$ cat config.mk
export PLATFORM = ihp-sg13g2
export DESIGN_NAME = vga_sync_gen_flat
export DESIGN_NICKNAME = d
export VERILOG_FILES = /design/src/rtl/vga_sync_gen_pkg.sv /design/src/rtl/vga_sync_gen_if.sv /design/src/rtl/vga_sync_gen_axis_counter.sv /design/src/rtl/vga_sync_gen.sv /design/src/flat_wrapper.sv
export SDC_FILE = /design/constraint.sdc
export NUM_CORES = 1
export LEC_CHECK = 0
export BUFFER_PORTS_ARGS = -buffer_cell sg13g2_buf_2
export CAP_MARGIN = 20
export CORE_MARGIN = 20
export CORE_UTILIZATION = 45
export DETAILED_ROUTE_END_ITERATION = 8
export PLACE_DENSITY = 0.64
export REMOVE_ABC_BUFFERS = 1
export SYNTH_ARGS = -nofsm -noshare
export SYNTH_HDL_FRONTEND = slang
export SYNTH_SLANG_ARGS = --single-unit
$ cat constraint.sdc
create_clock -name clk -period 3.5 [get_ports clk]
set_clock_uncertainty 0.15 [all_clocks]
set_input_delay 0.7 -clock clk [delete_from_list [all_inputs] [get_ports clk]]
set_output_delay 0.7 -clock clk [all_outputs]
set_load 0.02 [all_outputs]
$ cat src/rtl/vga_sync_gen_pkg.sv
// Shared types and constants for the VGA raster generator: phase enum,
// 640x480@60 default timing, and the axis-total helpers used for elaboration checks.
package vga_pkg;

    localparam int CW        = 10;
    localparam int MAX_TOTAL = 1 << CW;

    localparam int DEF_H_ACTIVE = 640;
    localparam int DEF_H_FRONT  = 16;
    localparam int DEF_H_SYNC   = 96;
    localparam int DEF_H_BACK   = 48;
    localparam int DEF_V_ACTIVE = 480;
    localparam int DEF_V_FRONT  = 10;
    localparam int DEF_V_SYNC   = 2;
    localparam int DEF_V_BACK   = 33;

    typedef enum logic [1:0] {
        PH_ACTIVE = 2'd0,
        PH_FRONT  = 2'd1,
        PH_SYNC   = 2'd2,
        PH_BACK   = 2'd3
    } phase_e;

    function automatic int axis_total(input int a, input int f, input int s, input int b);
        return a + f + s + b;
    endfunction

    // An axis fits only if its whole period is countable in CW bits.
    function automatic bit timing_ok(input int a, input int f, input int s, input int b);
        return axis_total(a, f, s, b) <= MAX_TOTAL;
    endfunction

endpackage

$ cat src/rtl/vga_sync_gen_if.sv
// Raster bundle between the sync generator (master) and the pixel/blanking logic (slave).
interface vga_sync_gen_if;
    import vga_pkg::*;

    logic          pix_en;
    logic [CW-1:0] hpos;
    logic [CW-1:0] vpos;
    logic          hsync;
    logic          vsync;
    logic          active;
    logic          line_start;
    logic          frame_start;
    logic [7:0]    frame_cnt;

    modport master (
        input  pix_en,
        output hpos, vpos, hsync, vsync, active, line_start, frame_start, frame_cnt
    );

    modport slave (
        output pix_en,
        input  hpos, vpos, hsync, vsync, active, line_start, frame_start, frame_cnt
    );

endinterface

$ cat src/rtl/vga_sync_gen_axis_counter.sv
// One raster axis: a wrapping counter plus an ACTIVE/FRONT/SYNC/BACK phase FSM,
// both advancing only on step. Used once for horizontal, once for vertical.
module vga_axis_counter
    import vga_pkg::*;
#(
    parameter int ACT   = DEF_H_ACTIVE,
    parameter int FRONT = DEF_H_FRONT,
    parameter int SYNC  = DEF_H_SYNC,
    parameter int BACK  = DEF_H_BACK
) (
    input  logic          clk,
    input  logic          rst,
    input  logic          step,
    output logic [CW-1:0] count_o,
    output phase_e        phase_o,
    output logic          wrap_o,
    output logic          in_sync_o
);

    localparam int TOTAL = axis_total(ACT, FRONT, SYNC, BACK);
    localparam logic [CW-1:0] END_ACT   = CW'(ACT - 1);
    localparam logic [CW-1:0] END_FRONT = CW'(ACT + FRONT - 1);
    localparam logic [CW-1:0] END_SYNC  = CW'(ACT + FRONT + SYNC - 1);
    localparam logic [CW-1:0] END_BACK  = CW'(TOTAL - 1);

    logic [CW-1:0] count_q, count_d;
    logic [CW-1:0] phase_end;
    logic          at_end;
    phase_e        phase_q, phase_d;

    assign at_end  = (count_q == END_BACK);
    assign count_d = at_end ? '0 : count_q + CW'(1);
    assign wrap_o  = step & at_end;
    assign count_o = count_q;

    always_ff @(posedge clk) begin
        if (rst)       count_q <= '0;
        else if (step) count_q <= count_d;
    end

    always_ff @(posedge clk) begin
        if (rst)       phase_q <= PH_ACTIVE;
        else if (step) phase_q <= phase_d;
    end

    always_comb begin
        phase_end = END_BACK;
        unique case (phase_q)
            PH_ACTIVE: phase_end = END_ACT;
            PH_FRONT:  phase_end = END_FRONT;
            PH_SYNC:   phase_end = END_SYNC;
            PH_BACK:   phase_end = END_BACK;
        endcase
    end

    always_comb begin
        phase_d = phase_q;
        if (count_q == phase_end) begin
            unique case (phase_q)
                PH_ACTIVE: phase_d = PH_FRONT;
                PH_FRONT:  phase_d = PH_SYNC;
                PH_SYNC:   phase_d = PH_BACK;
                PH_BACK:   phase_d = PH_ACTIVE;
            endcase
        end
    end

    always_comb begin
        phase_o   = phase_q;
        in_sync_o = (phase_q == PH_SYNC);
    end

endmodule

$ cat src/rtl/vga_sync_gen.sv
// VGA raster timing generator; all outputs registered from the axis counters.
// Define VGA_SYNC_GEN_FRAME_CNT_EN to build the 8-bit frame counter (else frame_cnt = 0).
module vga_sync_gen
    import vga_pkg::*;
#(
    parameter int H_ACTIVE = DEF_H_ACTIVE,
    parameter int H_FRONT  = DEF_H_FRONT,
    parameter int H_SYNC   = DEF_H_SYNC,
    parameter int H_BACK   = DEF_H_BACK,
    parameter int V_ACTIVE = DEF_V_ACTIVE,
    parameter int V_FRONT  = DEF_V_FRONT,
    parameter int V_SYNC   = DEF_V_SYNC,
    parameter int V_BACK   = DEF_V_BACK,
    parameter bit SYNC_POL = 1'b0
) (
    input  logic           clk,
    input  logic           rst,
    vga_sync_gen_if.master vga
);

    if (!timing_ok(H_ACTIVE, H_FRONT, H_SYNC, H_BACK) ||
        !timing_ok(V_ACTIVE, V_FRONT, V_SYNC, V_BACK)) begin : g_bad_timing
        $error("vga_sync_gen: axis total exceeds %0d", MAX_TOTAL);
    end

    logic [CW-1:0] h_cnt, v_cnt;
    phase_e        h_phase, v_phase;
    logic          h_wrap, v_wrap, h_in_sync, v_in_sync;

    vga_axis_counter #(.ACT(H_ACTIVE), .FRONT(H_FRONT), .SYNC(H_SYNC), .BACK(H_BACK)) u_h (
        .clk(clk), .rst(rst), .step(vga.pix_en),
        .count_o(h_cnt), .phase_o(h_phase), .wrap_o(h_wrap), .in_sync_o(h_in_sync)
    );

    // h_wrap already carries pix_en, so the vertical axis steps once per line.
    vga_axis_counter #(.ACT(V_ACTIVE), .FRONT(V_FRONT), .SYNC(V_SYNC), .BACK(V_BACK)) u_v (
        .clk(clk), .rst(rst), .step(h_wrap),
        .count_o(v_cnt), .phase_o(v_phase), .wrap_o(v_wrap), .in_sync_o(v_in_sync)
    );

    logic [CW-1:0] hpos_q, vpos_q;
    logic          hsync_q, vsync_q, active_q, line_start_q, frame_start_q;

    always_ff @(posedge clk) begin
        if (rst) begin
            hpos_q        <= '0;
            vpos_q        <= '0;
            hsync_q       <= ~SYNC_POL;
            vsync_q       <= ~SYNC_POL;
            active_q      <= 1'b0;
            line_start_q  <= 1'b0;
            frame_start_q <= 1'b0;
        end else if (vga.pix_en) begin
            hpos_q        <= h_cnt;
            vpos_q        <= v_cnt;
            hsync_q       <= h_in_sync ? SYNC_POL : ~SYNC_POL;
            vsync_q       <= v_in_sync ? SYNC_POL : ~SYNC_POL;
            active_q      <= (h_phase == PH_ACTIVE) && (v_phase == PH_ACTIVE);
            line_start_q  <= (h_cnt == '0);
            frame_start_q <= (h_cnt == '0) && (v_cnt == '0);
        end
    end

    assign vga.hpos        = hpos_q;
    assign vga.vpos        = vpos_q;
    assign vga.hsync       = hsync_q;
    assign vga.vsync       = vsync_q;
    assign vga.active      = active_q;
    assign vga.line_start  = line_start_q;
    assign vga.frame_start = frame_start_q;

`ifdef VGA_SYNC_GEN_FRAME_CNT_EN
    logic [7:0] frame_cnt_q;

    always_ff @(posedge clk) begin
        if (rst)         frame_cnt_q <= '0;
        else if (v_wrap) frame_cnt_q <= frame_cnt_q + 8'd1;
    end

    assign vga.frame_cnt = frame_cnt_q;
`else
    assign vga.frame_cnt = '0;
`endif

endmodule

$ cat src/flat_wrapper.sv
// flat-port wrapper written by rule: the top's interface ports become plain ports
module vga_sync_gen_flat import vga_pkg::*;
#(
    parameter int H_ACTIVE = DEF_H_ACTIVE,
    parameter int H_FRONT  = DEF_H_FRONT,
    parameter int H_SYNC   = DEF_H_SYNC,
    parameter int H_BACK   = DEF_H_BACK,
    parameter int V_ACTIVE = DEF_V_ACTIVE,
    parameter int V_FRONT  = DEF_V_FRONT,
    parameter int V_SYNC   = DEF_V_SYNC,
    parameter int V_BACK   = DEF_V_BACK,
    parameter bit SYNC_POL = 1'b0
)
  (clk, rst, vga_pix_en, vga_hpos, vga_vpos, vga_hsync, vga_vsync, vga_active, vga_line_start, vga_frame_start, vga_frame_cnt);
  vga_sync_gen_if vga_i ();
  input  logic clk;
  input  logic rst;
  input wire logic [$bits(vga_i.pix_en)-1:0] vga_pix_en;
  output wire logic [$bits(vga_i.hpos)-1:0] vga_hpos;
  output wire logic [$bits(vga_i.vpos)-1:0] vga_vpos;
  output wire logic [$bits(vga_i.hsync)-1:0] vga_hsync;
  output wire logic [$bits(vga_i.vsync)-1:0] vga_vsync;
  output wire logic [$bits(vga_i.active)-1:0] vga_active;
  output wire logic [$bits(vga_i.line_start)-1:0] vga_line_start;
  output wire logic [$bits(vga_i.frame_start)-1:0] vga_frame_start;
  output wire logic [$bits(vga_i.frame_cnt)-1:0] vga_frame_cnt;
  assign vga_i.pix_en = vga_pix_en;
  assign vga_hpos = vga_i.hpos;
  assign vga_vpos = vga_i.vpos;
  assign vga_hsync = vga_i.hsync;
  assign vga_vsync = vga_i.vsync;
  assign vga_active = vga_i.active;
  assign vga_line_start = vga_i.line_start;
  assign vga_frame_start = vga_i.frame_start;
  assign vga_frame_cnt = vga_i.frame_cnt;
  vga_sync_gen #(.H_ACTIVE(H_ACTIVE), .H_FRONT(H_FRONT), .H_SYNC(H_SYNC), .H_BACK(H_BACK), .V_ACTIVE(V_ACTIVE), .V_FRONT(V_FRONT), .V_SYNC(V_SYNC), .V_BACK(V_BACK), .SYNC_POL(SYNC_POL)) u_core (.clk(clk), .rst(rst), .vga(vga_i));
endmodule
==> results.cfg, run 1 <==
[status]
status = finished, final reports clean

[clocking]
cts.path.max_buffers = 2
clk_pin_slew_ns = 0.05
cts_buffers = 9
root_buffer = buf_4
holdBufCountCts = 0
clock_sink_count = 49
postCtsSetupBuffers = 0
clock_latency_ns = 0.23
cts_tree = done
h-tree-depth = 3
cts-resized-gates = 0

[die]
coreArea_sq_um = 9480
initial_core_util = 0.482
well_tap_count = 0
die_x_microns = 141
dieHeight_microns = 141
rows = 25
io_pins = 36
die-area_sq_um = 19800

[global_route]
grt_pass1_wl_mm = 11.5
grt_start_max_net_pins = 9
antenna_found_initial = 0
grt_overflow = 0
grt.total_usage = 0.0514
grt_pass1_vias = 2007

[worst_setup_path]
r2r-end = u_core.u_v.count_o[8]$_SDFFE_PP0P_
path_class = input port to flop
reg2reg_depth = 6
cp.arrival_ns = 1.76
cp.required_ns = 3.46
cp-start-kind = input port
r2r_setup_slack_ns = 1.88
cp_max_fo = 6
cp-end-kind = flop
r2r_start = u_core.u_h.count_o[8]$_SDFFE_PP0P_

[power_and_ir_drop]
swShare = 0.158
intPower_mw = 0.881
switchingPower_mw = 0.165
p_leak_nw = 274
p_comb_frac = 0.048
worst_ir_drop_vdd_v = 0.00130
clkPwrFrac = 0.219
p_seq_frac = 0.734
p_per_area_nw_per_um2 = 197

[synthesis]
synth_flop_cell = dfrbpq_1
synthCells = 278
netlist_top_cells_count = 49 x dfrbpq_1, 35 x nand2_1, 28 x nor2_1
yosysUniqueCellTypes = 31
yosys_warnings = 1
synth.top_cell.area_share = 0.525
synth_top_cell_by_area = dfrbpq_1
yosysSeqAreaShare = 0.525
synth-seq-cells = 49
netlist_area_sq_um = 4570
yosysMostFrequentCell = dfrbpq_1
synthTopCellsByArea = dfrbpq_1 53%, nand2_1 5.6%, a21oi_1 5.4%
avgSynthCellArea_sq_um = 16.4

[place]
post-place-cells = 354
place_hpwl_mm = 5.42
io_buffers = 27
gp_congestion = 0.490

[run]
maxCapViolations = 0

[sta]
layout_min_cycle_time_ns = 1.80
slew_violations = 0
hold_viol = 0
drv_fanout = 0
rsz0062_at_grt = no
finalCritPeriodShare = 0.515
setup_violations = 0
tightestPinTransition_ns = 0.196
slew_headroom = 0.922
setup_tns_ns = 0
fmax_mhz = 554

[hold_path]
hold_start = u_core.vga.hpos[3]$_SDFFE_PP0P_
holdPathStages = 2
hold_end = u_core.vga.hpos[3]$_SDFFE_PP0P_
hold_class = flop to flop

[drt]
wl_metal4_microns = 70
drt-wirelength-per-cell_microns = 18.9
first_pass_iters = 4
vias = 1910
viasPerCell = 5.16
wl_metal2_mm = 3.53
routed_wl_mm = 7.01
dr_wl_metal3_mm = 3.41
drc = 0
drt-initial-drc-count = 102
ant_nets = 0

[final_layout]
final_cells = 370
area_delta_synth_final_pct = 16.3
layout-drive-gt1-share = 0.108
fin_nets = 368
finish.utilization = 0.561
diodes = 0
## layout make-up
cell class                      count  area (sq um)
Tie cell                           57           414
Multi-Input combinational cell    199          1940
Fill cell                         550          4160
Clock buffer                        9           131
Inverter                            4          21.8
Clock inverter                      7          38.1
Timing Repair Buffer               45           376
Sequential cell                    49          2400
## layer usage
layer	vias to the layer above	part of all wire	global-route usage
Metal3	16	0.49	0.0880
Metal5	-	0	0
Metal2	823	0.50	0.122
Metal4	0	0.010	0
Metal1	1071	-	-
## critical path, cell delays in order
cell and delay [ns]:
buf_2 0.07, nor2b_2 0.12, and4_1 0.25, and4_2 0.26, nand3_1 0.14, or4_1 0.19
o21ai_1 0.04
## stage by stage
| stage | total power, mW | hold slack (ns) | setup slack, ns | area, sq um |
|---|---|---|---|---|
| 2_1_floorplan | 0.807 | 0.136 | 1.63 | 4780 |
| 3_3_place_gp | 0.828 | 0.143 | 1.47 | 5150 |
| 3_5_place_dp | 0.828 | 0.148 | 1.47 | 5150 |
| 4_1_cts | 1.06 | 0.161 | 1.72 | 5320 |
| 5_1_grt | 1.08 | 0.175 | 1.65 | 5320 |
| 6_report | 1.05 | 0.156 | 1.70 | 5320 |
## power by group through the flow
stage	sequential, mW	combinational (mW)	clock [mW]
finish	0.768	0.0501	0.229
global route	0.767	0.0572	0.260
CTS	0.767	0.0498	0.239
detailed placement	0.779	0.0496	0
global placement	0.779	0.0491	0
floorplan	0.780	0.0268	0
## worst max-delay path by stage
stage	start	to	slack, ns
after floorplan	vga_pix_en	u_core.u_v.count_o[8]$_SDFFE_PP0P_	1.63
after global placement	vga_pix_en	u_core.u_v.count_o[8]$_SDFFE_PP0P_	1.47
after detailed placement	vga_pix_en	u_core.u_v.count_o[8]$_SDFFE_PP0P_	1.47
after CTS	vga_pix_en	u_core.u_v.count_o[8]$_SDFFE_PP0P_	1.72
after global routing	vga_pix_en	u_core.u_v.count_o[8]$_SDFFE_PP0P_	1.65
final	vga_pix_en	u_core.u_v.count_o[8]$_SDFFE_PP0P_	1.70
## logic make-up (layout without fill, tap and decap cells)
family | after synthesis | count (layout) | synth area share
other | 2 | 57 | 0.00317
AO/OA/AOI/OAI | 34 | 34 | 0.0683
AND/OR/NAND/NOR | 138 | 138 | 0.267
multiplexers | 4 | 4 | 0.0159
buffers and inverters | 28 | 65 | 0.0476
flip-flops | 49 | 49 | 0.525
XOR/XNOR | 23 | 23 | 0.0730
## placed cells by master, fill, tap and decap left out
cell type  netlist  final
a21o_1           1      1
a21oi_1         27     27
and2_1           8      8
and3_2           1      1
and4_1           3      3
and4_2           1      1
buf_1           20     18
buf_2            3     27
buf_4            0      9
dfrbpq_1        49     49
inv_1            4     11
mux2_1           4      4
nand2_1         35     35
nand2b_1        22     22
nand3_1         10     10
nand3b_1         2      2
nand4_1          9      9
nor2_1          28     28
nor2b_1          6      6
nor2b_2          1      1
nor3_1           3      3
nor4_1           4      4
nor4_2           1      1
o21ai_1          6      6
or2_1            2      2
or3_1            1      1
or4_1            1      1
tiehi            1     49
tielo            1      8
xnor2_1          8      8
xor2_1          15     15
## flip-flops by register name (all words and copies together), names as in the netlist, 2 cells and up
register / flops
u_core.u_h.phase_o: 2
u_core.vga.hpos: 10
u_core.u_v.count_o: 10
u_core.u_h.count_o: 10
u_core.vga.vpos: 10
u_core.u_v.phase_o: 2
Note: power is estimated with default switching activity, not from simulation.
==> run 2, diff against run 1 <==
- PLACE_DENSITY: 0.64 -> 0.67
- clock period: 3.5 -> 1.6 ns (I/O delays scaled with it)
==> run 2 against run 1 <==
Net effect:
- combinational power rose by 130%
- worst hold slack worse by 0.034 ns
- core utilization is 0.78 points higher
- die area unchanged
- clock-buffer cell count is the same
==> results.cfg, run 2 (synthesis results as in run 1) <==
[drt]
drc = 0
first_pass_iters = 4
wl_metal4_microns = 75
routed_wl_mm = 7.16
drt-initial-drc-count = 95
ant_nets = 0
drt-wirelength-per-cell_microns = 18.8
wl_metal2_mm = 3.81
viasPerCell = 5.14
dr_wl_metal3_mm = 3.27
vias = 1954

[worst_setup_path]
max_stage_delay_ns = 0.23
cp-end-kind = flop
path_cells = and4_1 > and4_1 > and4_2 > nand3_1 > or4_1 > o21ai_1
cp.arrival_ns = 1.41
cp-start-kind = flop
crit_slowest_cell = and4_2
cp_common_cell = and4_1
crit_buf_inv = 0
cp_max_fo = 5
crit_family = simple AND/OR/NAND/NOR gates
path_class = flop to flop
cp.required_ns = 1.56

[global_route]
antenna_found_initial = 0
grt_overflow = 0
grt.total_usage = 0.0519
grt_start_max_net_pins = 9
grt_pass1_wl_mm = 11.5
grt_pass1_vias = 1993

[sta]
slew_headroom = 0.922
drv_fanout = 0
setup_tns_ns = 0
hold_viol = 0
slew_violations = 0
layout_min_cycle_time_ns = 1.44
rsz0062_at_grt = no
fmax_mhz = 694
tightestPinTransition_ns = 0.196
setup_violations = 0
finalCritPeriodShare = 0.901

[final_layout]
diodes = 0
final_cell_mix = 49 x dfrbpq_1, 49 x tiehi, 35 x nand2_1
ff_latch_area_sq_um = 2400
multi_input_area_sq_um = 1940
finish.utilization = 0.569
fin_nets = 378
area_delta_synth_final_pct = 18.0
final_cells = 380
layout-drive-gt1-share = 0.108
fillers = 537

[clocking]
cts.path.max_buffers = 2
cts_tree = done
clk_pin_slew_ns = 0.05
postCtsSetupBuffers = 0
h-tree-depth = 3
root_buffer = buf_4
holdBufCountCts = 0
clock_sink_count = 49
clock_latency_ns = 0.24
cts_buffers = 9
cts-resized-gates = 0

[run]
maxCapViolations = 0

[hold_path]
hold_class = input port to flop

[die]
die-area_sq_um = 19800
die_x_microns = 141
well_tap_count = 0
coreArea_sq_um = 9480
rows = 25
io_pins = 36
initial_core_util = 0.482
dieHeight_microns = 141

[place]
place_hpwl_mm = 5.45
gp_congestion = 0.492
io_buffers = 27
post-place-cells = 364

[power_and_ir_drop]
worst_ir_drop_vdd_v = 0.00694
total_power_mw = 2.29
p_per_area_nw_per_um2 = 424
p_leak_nw = 270

[status]
status = finished, final reports clean
-- run 2: area by class of cell --
| cell class | instances | area share |
|---|---|---|
| multi-input cells | 199 | 0.360 |
| tie cells | 57 | 0.0767 |
| repair buffers | 55 | 0.0834 |
| clock buffers | 9 | 0.0242 |
| flip-flops and latches | 49 | 0.445 |
| clock inverters | 7 | 0.00706 |
| inverters | 4 | 0.00404 |
-- run 2: stage by stage --
step | setup slack (ns) | cell area [sq um] | hold WS, ns
2_1_floorplan | 0.111 | 4780 | 0.136
3_3_place_gp | 0.0341 | 5230 | 0.141
3_5_place_dp | 0.00399 | 5230 | 0.144
4_1_cts | 0.147 | 5390 | 0.123
5_1_grt | 0.0221 | 5390 | 0.106
6_report | 0.158 | 5390 | 0.122
-- run 2: power by group --
group          switching, mW  internal, mW
Combinational         0.0755        0.0403
Sequential           0.00850          1.67
Clock                  0.275         0.221
Total                  0.359          1.93
-- run 2: final timing paths --
path / from / endpoint / slack [ns] / cells after the start
setup reg to reg: u_core.u_h.count_o[3]$_SDFFE_PP0P_ / u_core.u_v.count_o[8]$_SDFFE_PP0P_ / 0.16 / 6
setup / recovery: u_core.u_h.count_o[3]$_SDFFE_PP0P_ / u_core.u_v.count_o[8]$_SDFFE_PP0P_ / 0.16 / 6
hold / removal: rst / u_core.vga.hpos[5]$_SDFFE_PP0P_ / 0.12 / 2
hold reg to reg: u_core.vga.vpos[0]$_SDFFE_PP0P_ / u_core.vga.vpos[0]$_SDFFE_PP0P_ / 0.16 / 2
-- run 2: per-layer routing --
| metal | vias to the layer above | share of wire | GRT usage |
|---|---|---|---|
| Metal1 | 1096 | - | - |
| Metal2 | 835 | 0.53 | 0.130 |
| Metal3 | 23 | 0.46 | 0.0835 |
| Metal4 | 0 | 0.010 | 0 |
| Metal5 | - | 0 | 0 |
==> run 3, diff against run 2 <==
- SYNTH_HIERARCHICAL: unset -> 1
==> run 3 against run 2 <==
Net effect:
- clock-buffer cell count did not move
- clock power increased by 1%
- sequential power about the same
- highest routed layer unchanged
==> results.cfg, run 3 <==
[sta]
tightestPinTransition_ns = 0.199
layout_min_cycle_time_ns = 1.49
drv_fanout = 0
setup_tns_ns = 0
slew_headroom = 0.921
setup_violations = 0
slew_violations = 0
hold_viol = 0
fmax_mhz = 671
rsz0062_at_grt = no
finalCritPeriodShare = 0.932

[global_route]
grt_overflow = 0
grt_start_max_net_pins = 9
grt.total_usage = 0.0538
grt_pass1_vias = 2096
antenna_found_initial = 0
grt_pass1_wl_mm = 12.1

[clocking]
clock_latency_ns = 0.24
clock_sink_count = 49
cts_tree = done
root_buffer = buf_4
cts.path.max_buffers = 2
clk_pin_slew_ns = 0.05
h-tree-depth = 3
cts_buffers = 9

[final_layout]
diodes = 0
fin_nets = 386
final_cells = 388
fin_area_sq_um = 5450
finish.utilization = 0.577
final_cell_mix = 49 x dfrbpq_1, 49 x tiehi, 34 x buf_1
layout-drive-gt1-share = 0.108
area_delta_synth_final_pct = 20.0

[drt]
ant_nets = 0
routed_wl_mm = 7.29
vias = 1969
drt-wirelength-per-cell_microns = 18.8
drc = 0
drt-initial-drc-count = 64
first_pass_iters = 4
viasPerCell = 5.07

[synthesis]
yosysMostFrequentCell = dfrbpq_1
synth_flop_cell = dfrbpq_1
synthTopCellsByArea = dfrbpq_1 53%, nand2b_1 5.4%, nand2_1 5.3%
yosysUniqueCellTypes = 31
synth-seq-cells = 49
netlist_area_sq_um = 4540
yosysSeqAreaShare = 0.529
synthCells = 275
avgSynthCellArea_sq_um = 16.5
yosys_warnings = 6
netlist_top_cells_count = 49 x dfrbpq_1, 33 x nand2_1, 30 x nor2_1
synth.top_cell.area_share = 0.529
synth_top_cell_by_area = dfrbpq_1

[place]
postPlaceCellArea_sq_um = 5260
place_hpwl_mm = 5.64
io_buffers = 27
gp_congestion = 0.498
post-place-cells = 371

[worst_setup_path]
cp.required_ns = 1.57
cp-end-kind = flop
cp-start-kind = flop
cp_max_fo = 4
path_class = flop to flop
cp.arrival_ns = 1.46

[die]
well_tap_count = 0
initial_core_util = 0.481
io_pins = 36
dieHeight_microns = 140
die-area_sq_um = 19700
die_x_microns = 140
coreArea_sq_um = 9430
rows = 25

[power_and_ir_drop]
worst_ir_drop_vdd_v = 0.00909
p_leak_nw = 258
p_per_area_nw_per_um2 = 415
total_power_mw = 2.26

[run]
maxCapViolations = 0

[hold_path]
hold_class = flop to flop

[status]
status = finished, final reports clean
[run 3: layout make-up]
class                      count  area (sq um)
timing repair buffer          63           510
clock inverter                 7          38.1
sequential                    49          2400
fill                         565          3990
multi-input combinational    198          1930
clock buffer                   9           131
inverter                       5          27.2
tie                           57           414
[run 3: worst paths after layout]
kind | cells past startpoint | end | slack (ns) | start
max | 8 | u_core/u_v/count_o[9]$_SDFFE_PP0P_ | 0.11 | u_core/u_h/count_o[1]$_SDFFE_PP0P_
min | 2 | u_core/vga.frame_start$_SDFFE_PP0P_ | 0.15 | u_core/vga.frame_start$_SDFFE_PP0P_
max reg2reg | 8 | u_core/u_v/count_o[9]$_SDFFE_PP0P_ | 0.11 | u_core/u_h/count_o[1]$_SDFFE_PP0P_
min reg2reg | 2 | u_core/vga.frame_start$_SDFFE_PP0P_ | 0.15 | u_core/vga.frame_start$_SDFFE_PP0P_
[run 3: timing repair]
action                                  CTS  global route
gates resized for setup                   0             2
hold buffers                              0             0
setup buffers                             0             1
endpoints found under the setup margin    0             8
[run 3: cells by family (layout without fill, tap and decap cells)]
logic type / after synthesis / after routing / synth area share
other cells: 4 / 57 / 0.00640
mux: 5 / 5 / 0.0200
compound gates: 33 / 33 / 0.0668
xor+xnor: 20 / 20 / 0.0640
buf+inv: 24 / 84 / 0.0416
simple gates: 140 / 140 / 0.272
flops: 49 / 49 / 0.529
[run 3: critical path, stage by stage (launching register included)]
cell	delay, ns
dfrbpq_1	0.19
and4_1	0.18
nand3_1	0.13
nor3_2	0.14
nand3_1	0.13
nor3_2	0.14
nand4_1	0.13
xor2_1	0.13
nor2_2	0.05
[run 3: per-stage QoR]
stage               setup slack, ns  hold slack [ns]
finish                        0.109            0.150
global placement             -0.134            0.135
global route                0.00765            0.181
detailed placement           -0.164            0.143
floorplan                    -0.394            0.149
CTS                         0.00167            0.157
[run 3: power by group]
part / internal [mW] / switching [mW] / total [mW]
registers: 1.66 / 0.00371 / 1.66
clock network: 0.220 / 0.280 / 0.501
logic: 0.0327 / 0.0645 / 0.0972
[run 3: metal layers]
layer / vias to the layer above / track usage / wire length, microns
Metal5: - / 0 / 0
Metal4: 0 / 0 / 38
Metal3: 10 / 0.0915 / 3500
Metal2: 849 / 0.128 / 3760
Metal1: 1110 / - / -
